**config.mk**
```make
export PLATFORM = ihp-sg13g2
export DESIGN_NAME = reg_file_sb_flat
export DESIGN_NICKNAME = d
export VERILOG_FILES = /design/src/rtl/reg_file_sb_if.sv /design/src/rtl/reg_file_sb.sv /design/src/flat_wrapper.sv
export SDC_FILE = /design/constraint.sdc
export NUM_CORES = 1
export LEC_CHECK = 0
export BUFFER_PORTS_ARGS = -buffer_cell sg13g2_buf_2
export CAP_MARGIN = 10
export CORE_ASPECT_RATIO = 1.25
export CORE_MARGIN = 22
export CORE_UTILIZATION = 35
export CTS_CLUSTER_DIAMETER = 30
export DETAILED_ROUTE_END_ITERATION = 8
export PLACE_DENSITY = 0.55
export SYNTH_ARGS = -nofsm -noshare
export SYNTH_HDL_FRONTEND = slang
export SYNTH_SLANG_ARGS = --single-unit
```
**constraint.sdc**
```tcl
create_clock -name i_clk -period 5.3 [get_ports i_clk]
set_clock_uncertainty 0.15 [all_clocks]
set_input_delay 1.06 -clock i_clk [delete_from_list [all_inputs] [get_ports i_clk]]
set_output_delay 1.06 -clock i_clk [all_outputs]
set_load 0.05 [all_outputs]
```
**src/rtl/reg_file_sb_if.sv**
```systemverilog
// Register-file bus: two read ports, one write port, one reservation port and
// the scoreboard status outputs.
interface reg_file_sb_if #(
    parameter int NUM_REGS   = 4,
    parameter int DATA_WIDTH = 36
);
    localparam int AW = $clog2(NUM_REGS);
    localparam int CW = $clog2(NUM_REGS + 1);

    logic [AW-1:0]         i_rs1;
    logic [AW-1:0]         i_rs2;
    logic [AW-1:0]         i_rd;
    logic [DATA_WIDTH-1:0] i_wdata;
    logic                  i_wen;
    logic                  i_rsv_en;
    logic [AW-1:0]         i_rsv_addr;
    logic [DATA_WIDTH-1:0] o_rs1_data;
    logic [DATA_WIDTH-1:0] o_rs2_data;
    logic                  o_rs1_ready;
    logic                  o_rs2_ready;
    logic                  o_rsv_ok;
    logic [CW-1:0]         o_busy_count;

    modport master (
        output i_rs1, i_rs2, i_rd, i_wdata, i_wen, i_rsv_en, i_rsv_addr,
        input  o_rs1_data, o_rs2_data, o_rs1_ready, o_rs2_ready, o_rsv_ok, o_busy_count
    );

    modport slave (
        input  i_rs1, i_rs2, i_rd, i_wdata, i_wen, i_rsv_en, i_rsv_addr,
        output o_rs1_data, o_rs2_data, o_rs1_ready, o_rs2_ready, o_rsv_ok, o_busy_count
    );
endinterface

```
**src/rtl/reg_file_sb.sv**
```systemverilog
// Register file with a pending-bit scoreboard: two read ports, one write port
// that clears pending, and a reservation port that sets it.
module reg_file_sb #(
    parameter int NUM_REGS   = 4,
    parameter int DATA_WIDTH = 36,
    parameter int ZERO_REG   = 0,
    parameter int BYPASS     = 1
) (
    input logic          i_clk,
    input logic          i_rst,
    reg_file_sb_if.slave bus
);
    localparam int AW = $clog2(NUM_REGS);
    localparam int CW = $clog2(NUM_REGS + 1);

    logic [DATA_WIDTH-1:0] regs [NUM_REGS];
    logic [NUM_REGS-1:0]   pending;
    logic [NUM_REGS-1:0]   pending_next;
    logic [CW-1:0]         busy_count;
    logic [CW-1:0]         busy_next;
    logic                  wr_eff;
    logic                  rsv_ok;
    logic                  rsv_set;
    logic [AW-1:0]         rd_addr [2];
    logic [DATA_WIDTH-1:0] rd_data [2];
    logic                  rd_ready [2];

    function automatic logic in_range(input logic [AW-1:0] a);
        return 32'(a) < NUM_REGS;
    endfunction

    function automatic logic is_zero_reg(input logic [AW-1:0] a);
        return (ZERO_REG != 0) && (a == '0);
    endfunction

    // A reservation may take a pending register if this same edge's write retires it.
    always_comb begin
        wr_eff  = bus.i_wen && in_range(bus.i_rd) && !is_zero_reg(bus.i_rd);
        rsv_ok  = bus.i_rsv_en && in_range(bus.i_rsv_addr) &&
                  (!pending[bus.i_rsv_addr] ||
                   (bus.i_wen && (bus.i_rd == bus.i_rsv_addr)));
        rsv_set = rsv_ok && !is_zero_reg(bus.i_rsv_addr);
    end

    // Reservation is applied after the write so it wins on a same-register collision.
    always_comb begin
        pending_next = pending;
        if (wr_eff) begin
            pending_next[bus.i_rd] = 1'b0;
        end
        if (rsv_set) begin
            pending_next[bus.i_rsv_addr] = 1'b1;
        end
        busy_next = '0;
        for (int i = 0; i < NUM_REGS; i++) begin
            busy_next = busy_next + CW'(pending_next[i]);
        end
    end

    always_ff @(posedge i_clk or posedge i_rst) begin
        if (i_rst) begin
            for (int i = 0; i < NUM_REGS; i++) begin
                regs[i] <= '0;
            end
            pending    <= '0;
            busy_count <= '0;
        end else begin
            if (wr_eff) begin
                regs[bus.i_rd] <= bus.i_wdata;
            end
            pending    <= pending_next;
            busy_count <= busy_next;
        end
    end

    assign rd_addr[0] = bus.i_rs1;
    assign rd_addr[1] = bus.i_rs2;

    // Out-of-range addresses and a hardwired R0 read as zero and always ready.
    always_comb begin
        for (int p = 0; p < 2; p++) begin
            rd_data[p]  = '0;
            rd_ready[p] = 1'b1;
            if (in_range(rd_addr[p]) && !is_zero_reg(rd_addr[p])) begin
                if ((BYPASS != 0) && wr_eff && (bus.i_rd == rd_addr[p])) begin
                    rd_data[p]  = bus.i_wdata;
                    rd_ready[p] = 1'b1;
                end else begin
                    rd_data[p]  = regs[rd_addr[p]];
                    rd_ready[p] = !pending[rd_addr[p]];
                end
            end
        end
    end

    assign bus.o_rs1_data   = rd_data[0];
    assign bus.o_rs2_data   = rd_data[1];
    assign bus.o_rs1_ready  = rd_ready[0];
    assign bus.o_rs2_ready  = rd_ready[1];
    assign bus.o_rsv_ok     = rsv_ok;
    assign bus.o_busy_count = busy_count;
endmodule

```
**src/flat_wrapper.sv**
```systemverilog
// flat-port wrapper written by rule: the top's interface ports become plain ports
module reg_file_sb_flat 
#(
    parameter int NUM_REGS   = 4,
    parameter int DATA_WIDTH = 36,
    parameter int ZERO_REG   = 0,
    parameter int BYPASS     = 1
)
  (i_clk, i_rst, bus_i_rs1, bus_i_rs2, bus_i_rd, bus_i_wdata, bus_i_wen, bus_i_rsv_en, bus_i_rsv_addr, bus_o_rs1_data, bus_o_rs2_data, bus_o_rs1_ready, bus_o_rs2_ready, bus_o_rsv_ok, bus_o_busy_count);
  reg_file_sb_if #(.NUM_REGS(NUM_REGS), .DATA_WIDTH(DATA_WIDTH)) bus_i ();
  input logic i_clk;
  input logic i_rst;
  input wire logic [$bits(bus_i.i_rs1)-1:0] bus_i_rs1;
  input wire logic [$bits(bus_i.i_rs2)-1:0] bus_i_rs2;
  input wire logic [$bits(bus_i.i_rd)-1:0] bus_i_rd;
  input wire logic [$bits(bus_i.i_wdata)-1:0] bus_i_wdata;
  input wire logic [$bits(bus_i.i_wen)-1:0] bus_i_wen;
  input wire logic [$bits(bus_i.i_rsv_en)-1:0] bus_i_rsv_en;
  input wire logic [$bits(bus_i.i_rsv_addr)-1:0] bus_i_rsv_addr;
  output wire logic [$bits(bus_i.o_rs1_data)-1:0] bus_o_rs1_data;
  output wire logic [$bits(bus_i.o_rs2_data)-1:0] bus_o_rs2_data;
  output wire logic [$bits(bus_i.o_rs1_ready)-1:0] bus_o_rs1_ready;
  output wire logic [$bits(bus_i.o_rs2_ready)-1:0] bus_o_rs2_ready;
  output wire logic [$bits(bus_i.o_rsv_ok)-1:0] bus_o_rsv_ok;
  output wire logic [$bits(bus_i.o_busy_count)-1:0] bus_o_busy_count;
  assign bus_i.i_rs1 = bus_i_rs1;
  assign bus_i.i_rs2 = bus_i_rs2;
  assign bus_i.i_rd = bus_i_rd;
  assign bus_i.i_wdata = bus_i_wdata;
  assign bus_i.i_wen = bus_i_wen;
  assign bus_i.i_rsv_en = bus_i_rsv_en;
  assign bus_i.i_rsv_addr = bus_i_rsv_addr;
  assign bus_o_rs1_data = bus_i.o_rs1_data;
  assign bus_o_rs2_data = bus_i.o_rs2_data;
  assign bus_o_rs1_ready = bus_i.o_rs1_ready;
  assign bus_o_rs2_ready = bus_i.o_rs2_ready;
  assign bus_o_rsv_ok = bus_i.o_rsv_ok;
  assign bus_o_busy_count = bus_i.o_busy_count;
  reg_file_sb #(.NUM_REGS(NUM_REGS), .DATA_WIDTH(DATA_WIDTH), .ZERO_REG(ZERO_REG), .BYPASS(BYPASS)) u_core (.i_clk(i_clk), .i_rst(i_rst), .bus(bus_i));
endmodule
```
# Word level (Yosys, flattened, before mapping)
# Index checks and enable logic that the tools add are counted.
# totals
register_bits	151
input_bits	48
# classes
n_lt_le_gt_ge	10
muxes	25
bitwise	6
add_sub_neg	3
n_reduce_logical	11
n_eq_ne	3
# op_table
op	n
36-bit two-way mux	7
36-bit binary-select mux with 2-bit select	2
144-bit bitwise mux	1
36-bit demux with 2-bit select	1
2-bit by 3-bit < comparator with 1-bit output, second input constant	4
3-bit >= comparator, second input constant	3
2-bit inverter with 3-bit output	3
4-bit two-way mux	2
1-bit logical AND	7
1-bit two-way mux	7
3-bit by 1-bit adder with 3-bit output	2
1-bit binary-select mux with 2-bit select	3
2-bit == test	3
4-bit AND	1
1-bit demux with 2-bit select	2
2-bit by 1-bit >= comparator with 1-bit output, second input constant	2
4-bit inverter	1
4-bit bitwise OR	1
1-bit zero test	3
3-bit by 1-bit < comparator with 1-bit output, second input constant	1
1-bit by 1-bit adder with 2-bit output	1
1-bit logical OR	1

# Logic depth before layout (Yosys ltp)
# Gate-level depths: netlist of run 1.
# depth
depth_word	12
depth_mapped	8
depth_no_buf	5

# Least setup slack after synthesis of run 1
# No wires, ideal clock.
# synth_path
path_kind	in2out
from	input bus_i_rs1[0]
to	output bus_o_rs1_data[15]
cell_stages	4
arrival_time_ps	1996
t_required_ps	4090
path_slack_ps	2094
cell_sequence	buf_2 buf_2 mux4_1 mux2_1
# synth_between
elab_chain_cells	5
word_cells_on_any_way	7
cone_classes	eq/ne (1); mux (4); bitwise (1); reduce/logical (1)
# synth_rtl
item	line	source
start, declared	flat_wrapper.sv:13	input wire logic [$bits(bus_i.i_rs1)-1:0] bus_i_rs1;
2-bit inverter with 3-bit output (implied by the code)	reg_file_sb.sv:89	rd_data[p] = regs[rd_addr[p]];
36-bit binary-select mux with 2-bit select	reg_file_sb.sv:89	
36-bit two-way mux (implied by the code) (2 in series)	reg_file_sb.sv:89	
36-bit two-way mux *	reg_file_sb.sv:85	if ((BYPASS != 0) && wr_eff && (bus.i_rd == rd_addr[p])) begin
end, declared	flat_wrapper.sv:20	output wire logic [$bits(bus_i.o_rs1_data)-1:0] bus_o_rs1_data;
# Every way passes the cells marked *; elsewhere a longest branch is shown, timed or not. The select of a mux whose other input is x is not followed.

# Final worst setup path of run 1
# layout_path
from	input bus_i_rs1[0]
to	output bus_o_rs1_data[17]
# The elaborated chain is that of the path after synthesis.

==> run summary, run 1 <==
- sequence of cells on the critical path: buf_2, buf_1, buf_1, buf_1, mux4_1, mux2_1, buf_2
- Hold Startpoint: u_core.regs[62]$_DFFE_PP0P_
- final-report hold violation count: 0
- clock tree from TritonCTS: built
- well-tap cell count: 0
- slowest cell delay on critical path: 400 ps
- # diodes: 0
- # hold bufs at CTS: 0
- Hold Crit Depth: 1
- Unique masters post-synth: 27
- number of violations reported at the end of detailed-routing iteration 0: 167
- worst vdd rail ir drop: 2830 µV
- number of iterations in the first detailed-routing pass: 5
- Mapped Cells: 547
- Most used DFF post-synth: sg13g2_dfrbpq_1
- endpoint kind of the worst setup timing path: output pin
- vias per cell: 7.14
- number of top-level pins: 126
- total global-route track usage: 6.55%
- core outline area: 43100 µm²
- fmax: 0.246 GHz
- wire length of the first global-routing pass: 47.9 mm
- standard cell area after detailed placement: 16500 µm²
- pin count of the biggest net entering global routing: 17
- Final setup viols: 0
- Total Negative Setup Slacks: 0 ps
- kind of start point of the critical path: primary input
- start point of the critical path: bus_i_rs1[0]
- post-CTS setup buffer count: 0
- crit path kind: in -> out
- root buffer cell: sg13g2_buf_8
- minimum period implied by the final worst setup slack: 4060 ps
- most numerous cell on the critical path: sg13g2_buf_1
- number of global-route vias before repair: 6191
- area of the die: 64200 µm²
- initial antenna violation count: 0
- die height: 278 µm
- worst-case clock buffer depth: 3
- via total after detailed routing: 5409
- largest cells by area after synthesis: sg13g2_dfrbpq_1, sg13g2_mux2_1, sg13g2_mux4_1
- Static Leak: 1710 nW
- Final Net Count: 799
- endpoint arrival time on the critical path: 2850 ps
- worst setup slack for register-to-register paths: 4140 ps
- worst min-delay path endpoint: u_core.regs[62]$_DFFE_PP0P_
- # clock sinks: 151
- cell accounting for the most synthesized area: sg13g2_dfrbpq_1
- Metal2 wire length: 16.4 mm
- worst path buffer plus inverter count: 5
- slew at the pin closest to its max-slew limit: 544 ps
- Clk Latency, worst-skew pair: 370 ps
- total grt overflow: 0
- post-route fraction of the period consumed by the critical path: 76.6%
- routability congestion estimate: 0.539
- WP depth: 7
- cell with the most instances after synthesis: sg13g2_mux2_1
- PD cells: 226 nW/µm²
- result of the run: complete, but fails checks
- violations in the final reports: fanout limit
- routed wl Metal3: 15.0 mm
- final max-slew violation count: 0
- r2r startpoint: u_core.pending[2]$_DFF_PP0_
- Avg Cell Area, Syn: 28.0 µm²
- Resized cells post-CTS: 0
- Routed Metal4 length: 68 µm
- required time at the endpoint of the critical path: 4090 ps
- list of most frequent post-synthesis cells: sg13g2_mux2_1, sg13g2_dfrbpq_1, sg13g2_mux4_1, sg13g2_buf_1, sg13g2_buf_2
- Synth Register Bits: 151
- class of the tightest hold or removal check: reg -> reg
- number of warning messages in the yosys log: 1
- Net Count, Synth: 595
- highest net fanout along the worst path: 8
- remaining number of nets flagged by the antenna check after routing: 0
- top cell type's share of synthesized area: 48.3%
- CTS buffer count: 49
- number of violations of the max-capacitance limit: 0
- post-synthesis sequential area ratio: 48.3%
- initial core utilization: 35.5%
- wire length per cell after detailed routing: 41.6 µm
- endpoint of the lowest-slack register-to-register path: u_core.bus.o_busy_count[1]$_DFF_PP0_
- logic depth of the worst register-to-register path: 5
- clock input transition at the sequential cells of the worst setup and hold paths: 30 ps
- die boundary width: 231 µm
- HPWL Detailed: 23.9 mm
- pins over their fanout limit: 1
- Syn Std Cell Area: 15300 µm²
- RSZ-0062 raised after global routing: no
- slowest cell on the critical path: sg13g2_buf_1
- Top Family by Delay on Critical Path: buffers and inverters
- total non-filler cell area in the finished layout: 18000 µm²
- FP Rows: 61
- ratio of cells with drive above 1 in the final layout: 23.1%
- DRC errors left: 0
- area growth from synthesis to layout: 17.8%
- H-tree Lvls: 5
- number of port buffers: 125
- total length of routed wires: 31.5 mm
- Max transition margin: 78.3%
## placed cells by master, fill, tap and decap left out
cell type        count
sg13g2_mux2_1      217
sg13g2_dfrbpq_1    151
sg13g2_buf_2       125
sg13g2_buf_1        78
sg13g2_mux4_1       75
sg13g2_buf_8        33
sg13g2_buf_16       16
sg13g2_inv_1        11
sg13g2_xnor2_1       8
sg13g2_nand3_1       7
sg13g2_o21ai_1       5
sg13g2_nor2b_1       5
sg13g2_a22oi_1       4
sg13g2_nand2_1       4
sg13g2_nand2b_1      3
sg13g2_nand3b_1      2
sg13g2_and2_1        2
sg13g2_nor3_1        2
sg13g2_nand4_1       2
sg13g2_a221oi_1      2
sg13g2_nor2_1        1
sg13g2_or4_1         1
sg13g2_and3_1        1
sg13g2_or2_1         1
sg13g2_nor4_2        1
sg13g2_xor2_1        1
## where the power goes
group	total (mW)	switching [mW]	internal, mW
clock network	1.30	0.402	0.900
logic	0.858	0.460	0.398
registers	1.92	0.112	1.80
total	4.08	0.974	3.10
## worst register-to-register path, stage delays in order (launching register included)
cell             delay [ps]
sg13g2_dfrbpq_1         250
sg13g2_nand2b_1         120
sg13g2_o21ai_1           60
sg13g2_nand3_1          180
sg13g2_a221oi_1         210
sg13g2_nor4_2            80
## cell families (layout without fill, tap and decap cells)
group | Yosys count | in the layout | synth area share [%]
AO/OA/AOI/OAI | 11 | 11 | 0.770
AND/OR/NAND/NOR | 32 | 32 | 2.05
XOR/XNOR | 9 | 9 | 0.854
buffers and inverters | 52 | 263 | 3.57
flip-flops | 151 | 151 | 48.3
multiplexers | 292 | 292 | 44.4
## sequential cells by signal, summed over array words and instances, names as in the netlist
register                 flops
u_core.pending               4
u_core.bus.o_busy_count      3
u_core.regs                144
## layer usage
| metal | GRT usage (%) | part of all wire [%] | up-vias |
|---|---|---|---|
| Metal1 | - | - | 2737 |
| Metal5 | 0 | 0 | - |
| Metal3 | 11.2 | 48 | 24 |
| Metal2 | 15.5 | 52 | 2648 |
| Metal4 | 0 | 0.22 | 0 |
## cell type report
class	count	area, µm²
fillers	2482	25000
flip-flops and latches	151	7400
multi-input cells	344	7360
repair buffers	203	1700
clock buffers	49	1500
clock inverters	9	49.0
inverters	2	10.9
## stage by stage
step	std cells	utilization [%]	setup WS [ps]	hold slack [ps]	total power, mW
after floorplan	547	-	1310	159	2.56
after global routing	758	41.9	1140	188	4.22
after CTS	758	41.9	1230	180	4.10
after global placement	700	38.2	1260	168	2.78
final	758	41.9	1240	176	4.08
after detailed placement	700	38.2	1230	172	2.79
## worst max path at each step
| stage | to | slack [ps] |
|---|---|---|
| global placement | bus_o_rs1_data[15] | 1260 |
| CTS | bus_o_rs1_data[17] | 1230 |
| finish | bus_o_rs1_data[17] | 1240 |
| detailed placement | bus_o_rs1_data[17] | 1230 |
| global route | bus_o_rs1_data[17] | 1140 |
| floorplan | u_core.bus.o_busy_count[0]$_DFF_PP0_ | 1310 |
(Power assumes the default switching activity.)
==> run 2: changes to the inputs <==
--- a/config.mk
+++ b/config.mk
@@ -12,7 +12,7 @@
 export CORE_UTILIZATION = 35
 export CTS_CLUSTER_DIAMETER = 30
 export DETAILED_ROUTE_END_ITERATION = 8
-export PLACE_DENSITY = 0.55
+export PLACE_DENSITY = 0.57
 export SYNTH_ARGS = -nofsm -noshare
 export SYNTH_HDL_FRONTEND = slang
 export SYNTH_SLANG_ARGS = --single-unit
==> constraint.sdc (replaced) <==
create_clock -name i_clk -period 3.4 [get_ports i_clk]
set_clock_uncertainty 0.15 [all_clocks]
set_input_delay 0.68 -clock i_clk [delete_from_list [all_inputs] [get_ports i_clk]]
set_output_delay 0.68 -clock i_clk [all_outputs]
set_load 0.05 [all_outputs]
==> run 2 against run 1 <==
The flow still finishes with violations (fanout limit). Sequential power up 56%. Die area unchanged. Setup slack worse by 570 ps. Count of clock-buffer cells in the layout unchanged. Critical endpoint is now bus_o_rs1_data[19]. Register-to-register slack worse by 1900 ps. Wire length up 3.3%.
==> run summary, run 2 (synthesis gave the netlist of run 1 again) <==
- ratio of cells with drive above 1 in the final layout: 23.5%, +0.42 points
- most flop-heavy register: u_core.regs
- commonest non-fill, non-tap cells in the layout: sg13g2_mux2_1, sg13g2_dfrbpq_1, sg13g2_buf_2
- die boundary width: 231 µm, unchanged
- slew at the pin closest to its max-slew limit: 675 ps, +131 ps
- wire length per cell after detailed routing: 42.3 µm, +1.7%
- switching share of power: 24.0%, +0.12 points
- wire length of the first global-routing pass: 49.1 mm, +2.4%
- total global-route track usage: 6.73%, +0.18 points
- CTS buffer count: 49, unchanged
- required time at the endpoint of the critical path: 2570 ps, -1520 ps
- kind of start point of the critical path: primary input
- worst vdd rail ir drop: 4570 µV, +61%
- global routing's busiest layer: Metal2
- crit path kind: in -> out
- number of violations reported at the end of detailed-routing iteration 0: 246, +47%
- number of top-level pins: 126, unchanged
- post-CTS setup buffer count: 0, unchanged
- die height: 278 µm, unchanged
- pins over their fanout limit: 1, unchanged
- final max-slew violation count: 0, unchanged
- Largest register FFs: 144, unchanged
- area growth from synthesis to layout: 18.4%
- number of violations of the max-capacitance limit: 0, unchanged
- total length of routed wires: 32.6 mm, +3.3%
- minimum period implied by the final worst setup slack: 2730 ps
- Total Negative Setup Slacks: 0 ps, unchanged
- leading cell type in the layout, fill and taps excluded: sg13g2_mux2_1
- Resized cells post-CTS: 0, unchanged
- final hold slack: 178 ps, +2.63 ps
- class of the tightest hold or removal check: reg -> reg
- combinational group share of total power: 21.2%, +0.2 points
- # diodes: 0, unchanged
- standard cell area after detailed placement: 16600 µm², +0.60%
- switching power: 1.53 mW, +57%
- fmax: 0.366 GHz
- Metal3 layer usage reported by global route: 10.9%, -0.29 points
- final-report hold violation count: 0, unchanged
- Static Leak: 1700 nW, -0.59%
- total grt overflow: 0, unchanged
- endpoint kind of the worst setup timing path: output pin
- # fillers: 2499, +0.68%
- worst-case clock buffer depth: 3, unchanged
- clock tree from TritonCTS: built
- share of total power in the clock network: 31.9%, about the same
- number of port buffers: 125, unchanged
- Clk Latency, worst-skew pair: 370 ps, about the same
- Final setup viols: 0, unchanged
- RSZ-0062 raised after global routing: no
- vias per cell: 7.07, -0.87%
- Register Area: 7400 µm², unchanged
- # clock sinks: 151, unchanged
- HPWL Detailed: 24.6 mm, +2.8%
- DRC errors left: 0, unchanged
- cell internal pwr: 4.84 mW, +56%
- highest net fanout along the worst path: 8, unchanged
- # hold bufs at CTS: 0, unchanged
- power share of the sequential group: 46.9%, about the same
- Metal4 capacity usage during global routing: 0.0961%, +0.096 points
- post-route fraction of the period consumed by the critical path: 80.3%
- violations in the final reports: fanout limit
- H-tree Lvls: 5, unchanged
- endpoint arrival time on the critical path: 1900 ps, -950 ps
- number of iterations in the first detailed-routing pass: 4, -1
- core outline area: 43100 µm², unchanged
- final core utilization: 42.1%, +0.23 points
- root buffer cell: sg13g2_buf_8
- routability congestion estimate: 0.541, +0.32%
- pin count of the biggest net entering global routing: 17, unchanged
- PD cells: 351 nW/µm², +55%
- global routing Metal2 resource utilization: 16.6%, +1.1 points
- FP Rows: 61, unchanged
- initial antenna violation count: 0, unchanged
- area of the die: 64200 µm², unchanged
- total non-filler cell area in the finished layout: 18100 µm², +0.54%
- clock input transition at the sequential cells of the worst setup and hold paths: 20 ps, about the same
- Max transition margin: 73.1%, -5.2 points
- well-tap cell count: 0, unchanged
- result of the run: complete, but fails checks
- number of global-route vias before repair: 6237, +0.74%
- combined area of the multi-input logic cells: 7360 µm², unchanged
- via total after detailed routing: 5447, +0.70%
- remaining number of nets flagged by the antenna check after routing: 0, unchanged
- Final Net Count: 811, +1.5%
- initial core utilization: 35.5%, unchanged
==> run 2: cell count changes in the layout (fill, tap and decap cells not counted), sizes merged <==
cell  before  now
buf      252  264
==> run 2: area by class of cell <==
type / instances / area share (%)
Clock buffer: 49 / 8.30
Sequential cell: 151 / 40.8
Timing Repair Buffer: 215 / 9.91
Clock inverter: 9 / 0.270
Multi-Input combinational cell: 344 / 40.6
Inverter: 2 / 0.0701
==> run 2: worst paths after layout <==
kind                                             startpoint                              endpoint  slack (ps)  cells after the start
worst max register to register  u_core.pending[0]$_DFF_PP0_  u_core.bus.o_busy_count[1]$_DFF_PP0_        2240                      4
worst min register to register  u_core.regs[12]$_DFFE_PP0P_           u_core.regs[12]$_DFFE_PP0P_         180                      1
min in group asynchronous                             i_rst           u_core.regs[89]$_DFFE_PP0P_         440                      2
worst max-delay path                           bus_i_rs1[1]                    bus_o_rs1_data[19]         670                      7
worst min-delay path            u_core.regs[12]$_DFFE_PP0P_           u_core.regs[12]$_DFFE_PP0P_         180                      1
max in group asynchronous                             i_rst          u_core.regs[105]$_DFFE_PP0P_        1840                      5
==> run 2: critical path, stage by stage <==
cell and delay [ps]:
sg13g2_buf_2 140, sg13g2_xnor2_1 120, sg13g2_nand3_1 60, sg13g2_buf_1 240
sg13g2_buf_1 290, sg13g2_mux2_1 230, sg13g2_buf_2 140
==> run 2: stage by stage <==
step / cells / total power, mW / worst slack (ps)
5_1_grt: 770 / 6.58 / 573
3_5_place_dp: 712 / 4.36 / 673
2_1_floorplan: 547 / 3.98 / 954
6_report: 770 / 6.37 / 669
3_3_place_gp: 712 / 4.34 / 706
4_1_cts: 770 / 6.41 / 672
==> run 2: metal layers <==
| metal | wire [µm] | vias up | share of wire, % |
|---|---|---|---|
| Metal1 | - | 2759 | - |
| Metal2 | 17700 | 2635 | 54 |
| Metal3 | 14600 | 53 | 45 |
| Metal4 | 242 | 0 | 0.74 |
| Metal5 | 0 | - | 0 |
==> run 2: power by group through the flow <==
| stage | registers [mW] | logic [mW] | clock network [mW] |
|---|---|---|---|
| CTS | 2.99 | 1.37 | 2.05 |
| detailed placement | 3.00 | 1.36 | 0 |
| finish | 2.99 | 1.35 | 2.03 |
| global placement | 2.99 | 1.35 | 0 |
| floorplan | 2.96 | 1.02 | 0 |
| global route | 3.02 | 1.43 | 2.13 |
==> run 3: changes to the inputs <==
--- a/config.mk
+++ b/config.mk
@@ -5,6 +5,7 @@
 export SDC_FILE = /design/constraint.sdc
 export NUM_CORES = 1
 export LEC_CHECK = 0
+export ABC_AREA = 1
 export BUFFER_PORTS_ARGS = -buffer_cell sg13g2_buf_2
 export CAP_MARGIN = 10
 export CORE_ASPECT_RATIO = 1.25
@@ -12,7 +13,7 @@
 export CORE_UTILIZATION = 35
 export CTS_CLUSTER_DIAMETER = 30
 export DETAILED_ROUTE_END_ITERATION = 8
-export PLACE_DENSITY = 0.57
+export PLACE_DENSITY = 0.54
 export SYNTH_ARGS = -nofsm -noshare
 export SYNTH_HDL_FRONTEND = slang
 export SYNTH_SLANG_ARGS = --single-unit
==> constraint.sdc (replaced) <==
create_clock -name i_clk -period 2.69 [get_ports i_clk]
set_clock_uncertainty 0.15 [all_clocks]
set_input_delay 0.538 -clock i_clk [delete_from_list [all_inputs] [get_ports i_clk]]
set_output_delay 0.538 -clock i_clk [all_outputs]
set_load 0.05 [all_outputs]
==> run 3 against run 2 <==
Count of clock-buffer cells in the layout did not move. Largest power group unchanged. Critical endpoint is now bus_o_rs2_data[7]. First-iteration DRC count up 70%. Die area grew 4.6%. Cell area grew 7.5%. Area after synthesis is 5.6% higher. Global-route usage up 1.1 points. Critical path depth up 4. The run still ends with fanout limit unresolved.
==> run summary, run 3 <==
- result of the run: complete, but fails checks
- violations in the final reports: fanout limit
- top cell type's share of synthesized area: 45.8%, -2.5 points
- CTS buffer count: 49, unchanged
- slowest cell delay on critical path: 170 ps, -120 ps
- Total Negative Setup Slacks: 0 ps, unchanged
- switching power: 1.90 mW, +25%
- number of global-route vias before repair: 9061, +45%
- PD cells: 390 nW/µm², +11%
- Syn Std Cell Area: 16200 µm², +5.6%
- worst-case clock buffer depth: 3, unchanged
- total grt overflow: 0, unchanged
- vias per cell: 6.07, -14%
- number of port buffers: 125, unchanged
- clock tree from TritonCTS: built
- largest cells by area after synthesis: sg13g2_dfrbpq_1, sg13g2_o21ai_1, sg13g2_nand2_1
- combinational group share of total power: 18.0%, -3.2 points
- area growth from synthesis to layout: 20.6%
- H-tree Lvls: 5, unchanged
- cell with the most instances after synthesis: sg13g2_o21ai_1
- cell internal pwr: 5.69 mW, +18%
- power share of the sequential group: 48.2%, +1.3 points
- Unique masters post-synth: 24, -11%
- Final Net Count: 1519, +87%
- number of cells after detailed placement: 1420, +99%
- Avg Cell Area, Syn: 13.3 µm², -52%
- endpoint kind of the worst setup timing path: output pin
- Final setup viols: 0, unchanged
- sequence of cells on the critical path: buf_2, inv_1, buf_8, buf_1, buf_1, a21oi_1, o21ai_1, o21ai_1, nand2_1, o21ai_1, buf_2
- commonest non-fill, non-tap cells in the layout: sg13g2_o21ai_1, sg13g2_nand2_1, sg13g2_buf_1
- fmax: 0.414 GHz
- number of standard cells in the layout, taps in and fillers out: 1478, +92%
- post-route fraction of the period consumed by the critical path: 89.7%
- most flop-heavy register: u_core.regs
- kind of start point of the critical path: primary input
- class of the tightest hold or removal check: reg -> reg
- Most used DFF post-synth: sg13g2_dfrbpq_1
- RSZ-0062 raised after global routing: no
- die boundary width: 236 µm, +2.2%
- initial core utilization: 35.3%, -0.21 points
- Net Count, Synth: 1259, +110%
- Mapped Cells: 1211, +120%
- number of top-level pins: 126, unchanged
- Static Leak: 1740 nW, +2.5%
- Synth Register Bits: 151, unchanged
- root buffer cell: sg13g2_buf_8
- leading cell type in the layout, fill and taps excluded: sg13g2_o21ai_1
- final max-slew violation count: 0, unchanged
- highest net fanout along the worst path: 8, unchanged
- Clk Latency, worst-skew pair: 370 ps, about the same
- routability congestion estimate: 0.503, -6.9%
- pre-CTS worst setup slack: 308 ps, -365 ps
- number of violations of the max-capacitance limit: 0, unchanged
- well-tap cell count: 0, unchanged
- required time at the endpoint of the critical path: 2000 ps, -570 ps
- via total after detailed routing: 8966, +65%
- DRC errors left: 0, unchanged
- # hold bufs at CTS: 0, unchanged
- most numerous cell on the critical path: sg13g2_o21ai_1
- power consumption: 7.60 mW, +19%
- Resized cells post-CTS: 0, unchanged
- minimum period implied by the final worst setup slack: 2410 ps
- # diodes: 0, unchanged
- final setup margin: 276 ps, -392 ps
- total length of routed wires: 39.4 mm, +21%
- endpoint arrival time on the critical path: 1730 ps, -170 ps
- cell accounting for the most synthesized area: sg13g2_dfrbpq_1
- # clock sinks: 151, unchanged
- slowest cell on the critical path: sg13g2_buf_1
- final core utilization: 42.6%, +0.53 points
- post-synthesis sequential area ratio: 45.8%, -2.5 points
- final hold slack: 152 ps, -26.6 ps
- final-report hold violation count: 0, unchanged
- core outline area: 45700 µm², +6.2%
- FP Rows: 63, +3.3%
- number of violations reported at the end of detailed-routing iteration 0: 417, +70%
- pin count of the biggest net entering global routing: 17, unchanged
- share of total power in the clock network: 33.8%, +1.9 points
- HPWL Detailed: 30.6 mm, +25%
- clock input transition at the sequential cells of the worst setup and hold paths: 20 ps, about the same
- wire length per cell after detailed routing: 26.7 µm, -37%
- switching share of power: 25.1%, +1.1 points
- Largest register FFs: 144, unchanged
- worst vdd rail ir drop: 4370 µV, -4.3%
- area of the die: 67100 µm², +4.6%
- number of warning messages in the yosys log: 1, unchanged
- crit path kind: in -> out
- post-CTS setup buffer count: 0, unchanged
- ratio of cells with drive above 1 in the final layout: 15.0%, -8.6 points
- die height: 284 µm, +2.3%
- slew at the pin closest to its max-slew limit: 571 ps, -104 ps
- # fillers: 2918, +17%
- initial antenna violation count: 0, unchanged
- remaining number of nets flagged by the antenna check after routing: 0, unchanged
- pins over their fanout limit: 1, unchanged
- wire length of the first global-routing pass: 60.9 mm, +24%
- total global-route track usage: 7.83%, +1.1 points
- standard cell area after detailed placement: 17900 µm², +8.2%
- Max transition margin: 77.2%, +4.2 points
- number of iterations in the first detailed-routing pass: 4, unchanged
- total non-filler cell area in the finished layout: 19500 µm², +7.5%
- list of most frequent post-synthesis cells: sg13g2_o21ai_1, sg13g2_nand2_1, sg13g2_dfrbpq_1, sg13g2_buf_1, sg13g2_inv_1
[run 3: worst paths after layout]
check                      cells past startpoint                         start                              endpoint  slack, ps
setup / recovery                              11                  bus_i_rs2[0]                     bus_o_rs2_data[7]        280
hold / removal                                 2  u_core.regs[108]$_DFFE_PP0P_          u_core.regs[108]$_DFFE_PP0P_        150
setup reg to reg                              12   u_core.pending[2]$_DFF_PP0_  u_core.bus.o_busy_count[1]$_DFF_PP0_       1360
hold reg to reg                                2  u_core.regs[108]$_DFFE_PP0P_          u_core.regs[108]$_DFFE_PP0P_        150
max in group asynchronous                      5                         i_rst           u_core.regs[56]$_DFFE_PP0P_       1380
min in group asynchronous                      2                         i_rst           u_core.regs[60]$_DFFE_PP0P_        300
[run 3: power by group through the flow]
stage,clock [mW],combinational (mW),sequential [mW]
global route,2.71,1.51,3.69
finish,2.57,1.36,3.66
global placement,0,1.36,3.68
floorplan,0,0.941,3.66
CTS,2.60,1.38,3.66
detailed placement,0,1.37,3.68
[run 3: final cells by class]
class | instances | area [µm²] | area share (%)
inverter | 88 | 490 | 2.51
clock buffer | 49 | 1500 | 7.72
multi-input combinational | 872 | 7420 | 38.1
sequential | 151 | 7400 | 38.0
clock inverter | 9 | 49.0 | 0.251
timing repair buffer | 309 | 2630 | 13.5
[run 3: worst max-delay path: cells and delay by family]
kind,cells,cell delay [ps]
AOI/OAI and AO/OA,4,290
buffers and inverters,6,780
and+or+nand+nor,1,110
[run 3: metal layers]
layer	share of wire, %	track usage (%)	vias to the layer above	wire length, µm
Metal4	2.3	0	0	904
Metal3	44	12.4	151	17300
Metal5	0	0	-	0
Metal2	54	19.7	4114	21200
Metal1	-	-	4701	-
[run 3: cell families (layout without fill, tap and decap cells)]
family                 after synthesis  after routing  synth area share, %
AO/OA/AOI/OAI                      515            515                 28.9
AND/OR/NAND/NOR                    351            351                 16.4
buffers and inverters              188            455                 8.28
flip-flops                         151            151                 45.8
XOR/XNOR                             6              6                0.539
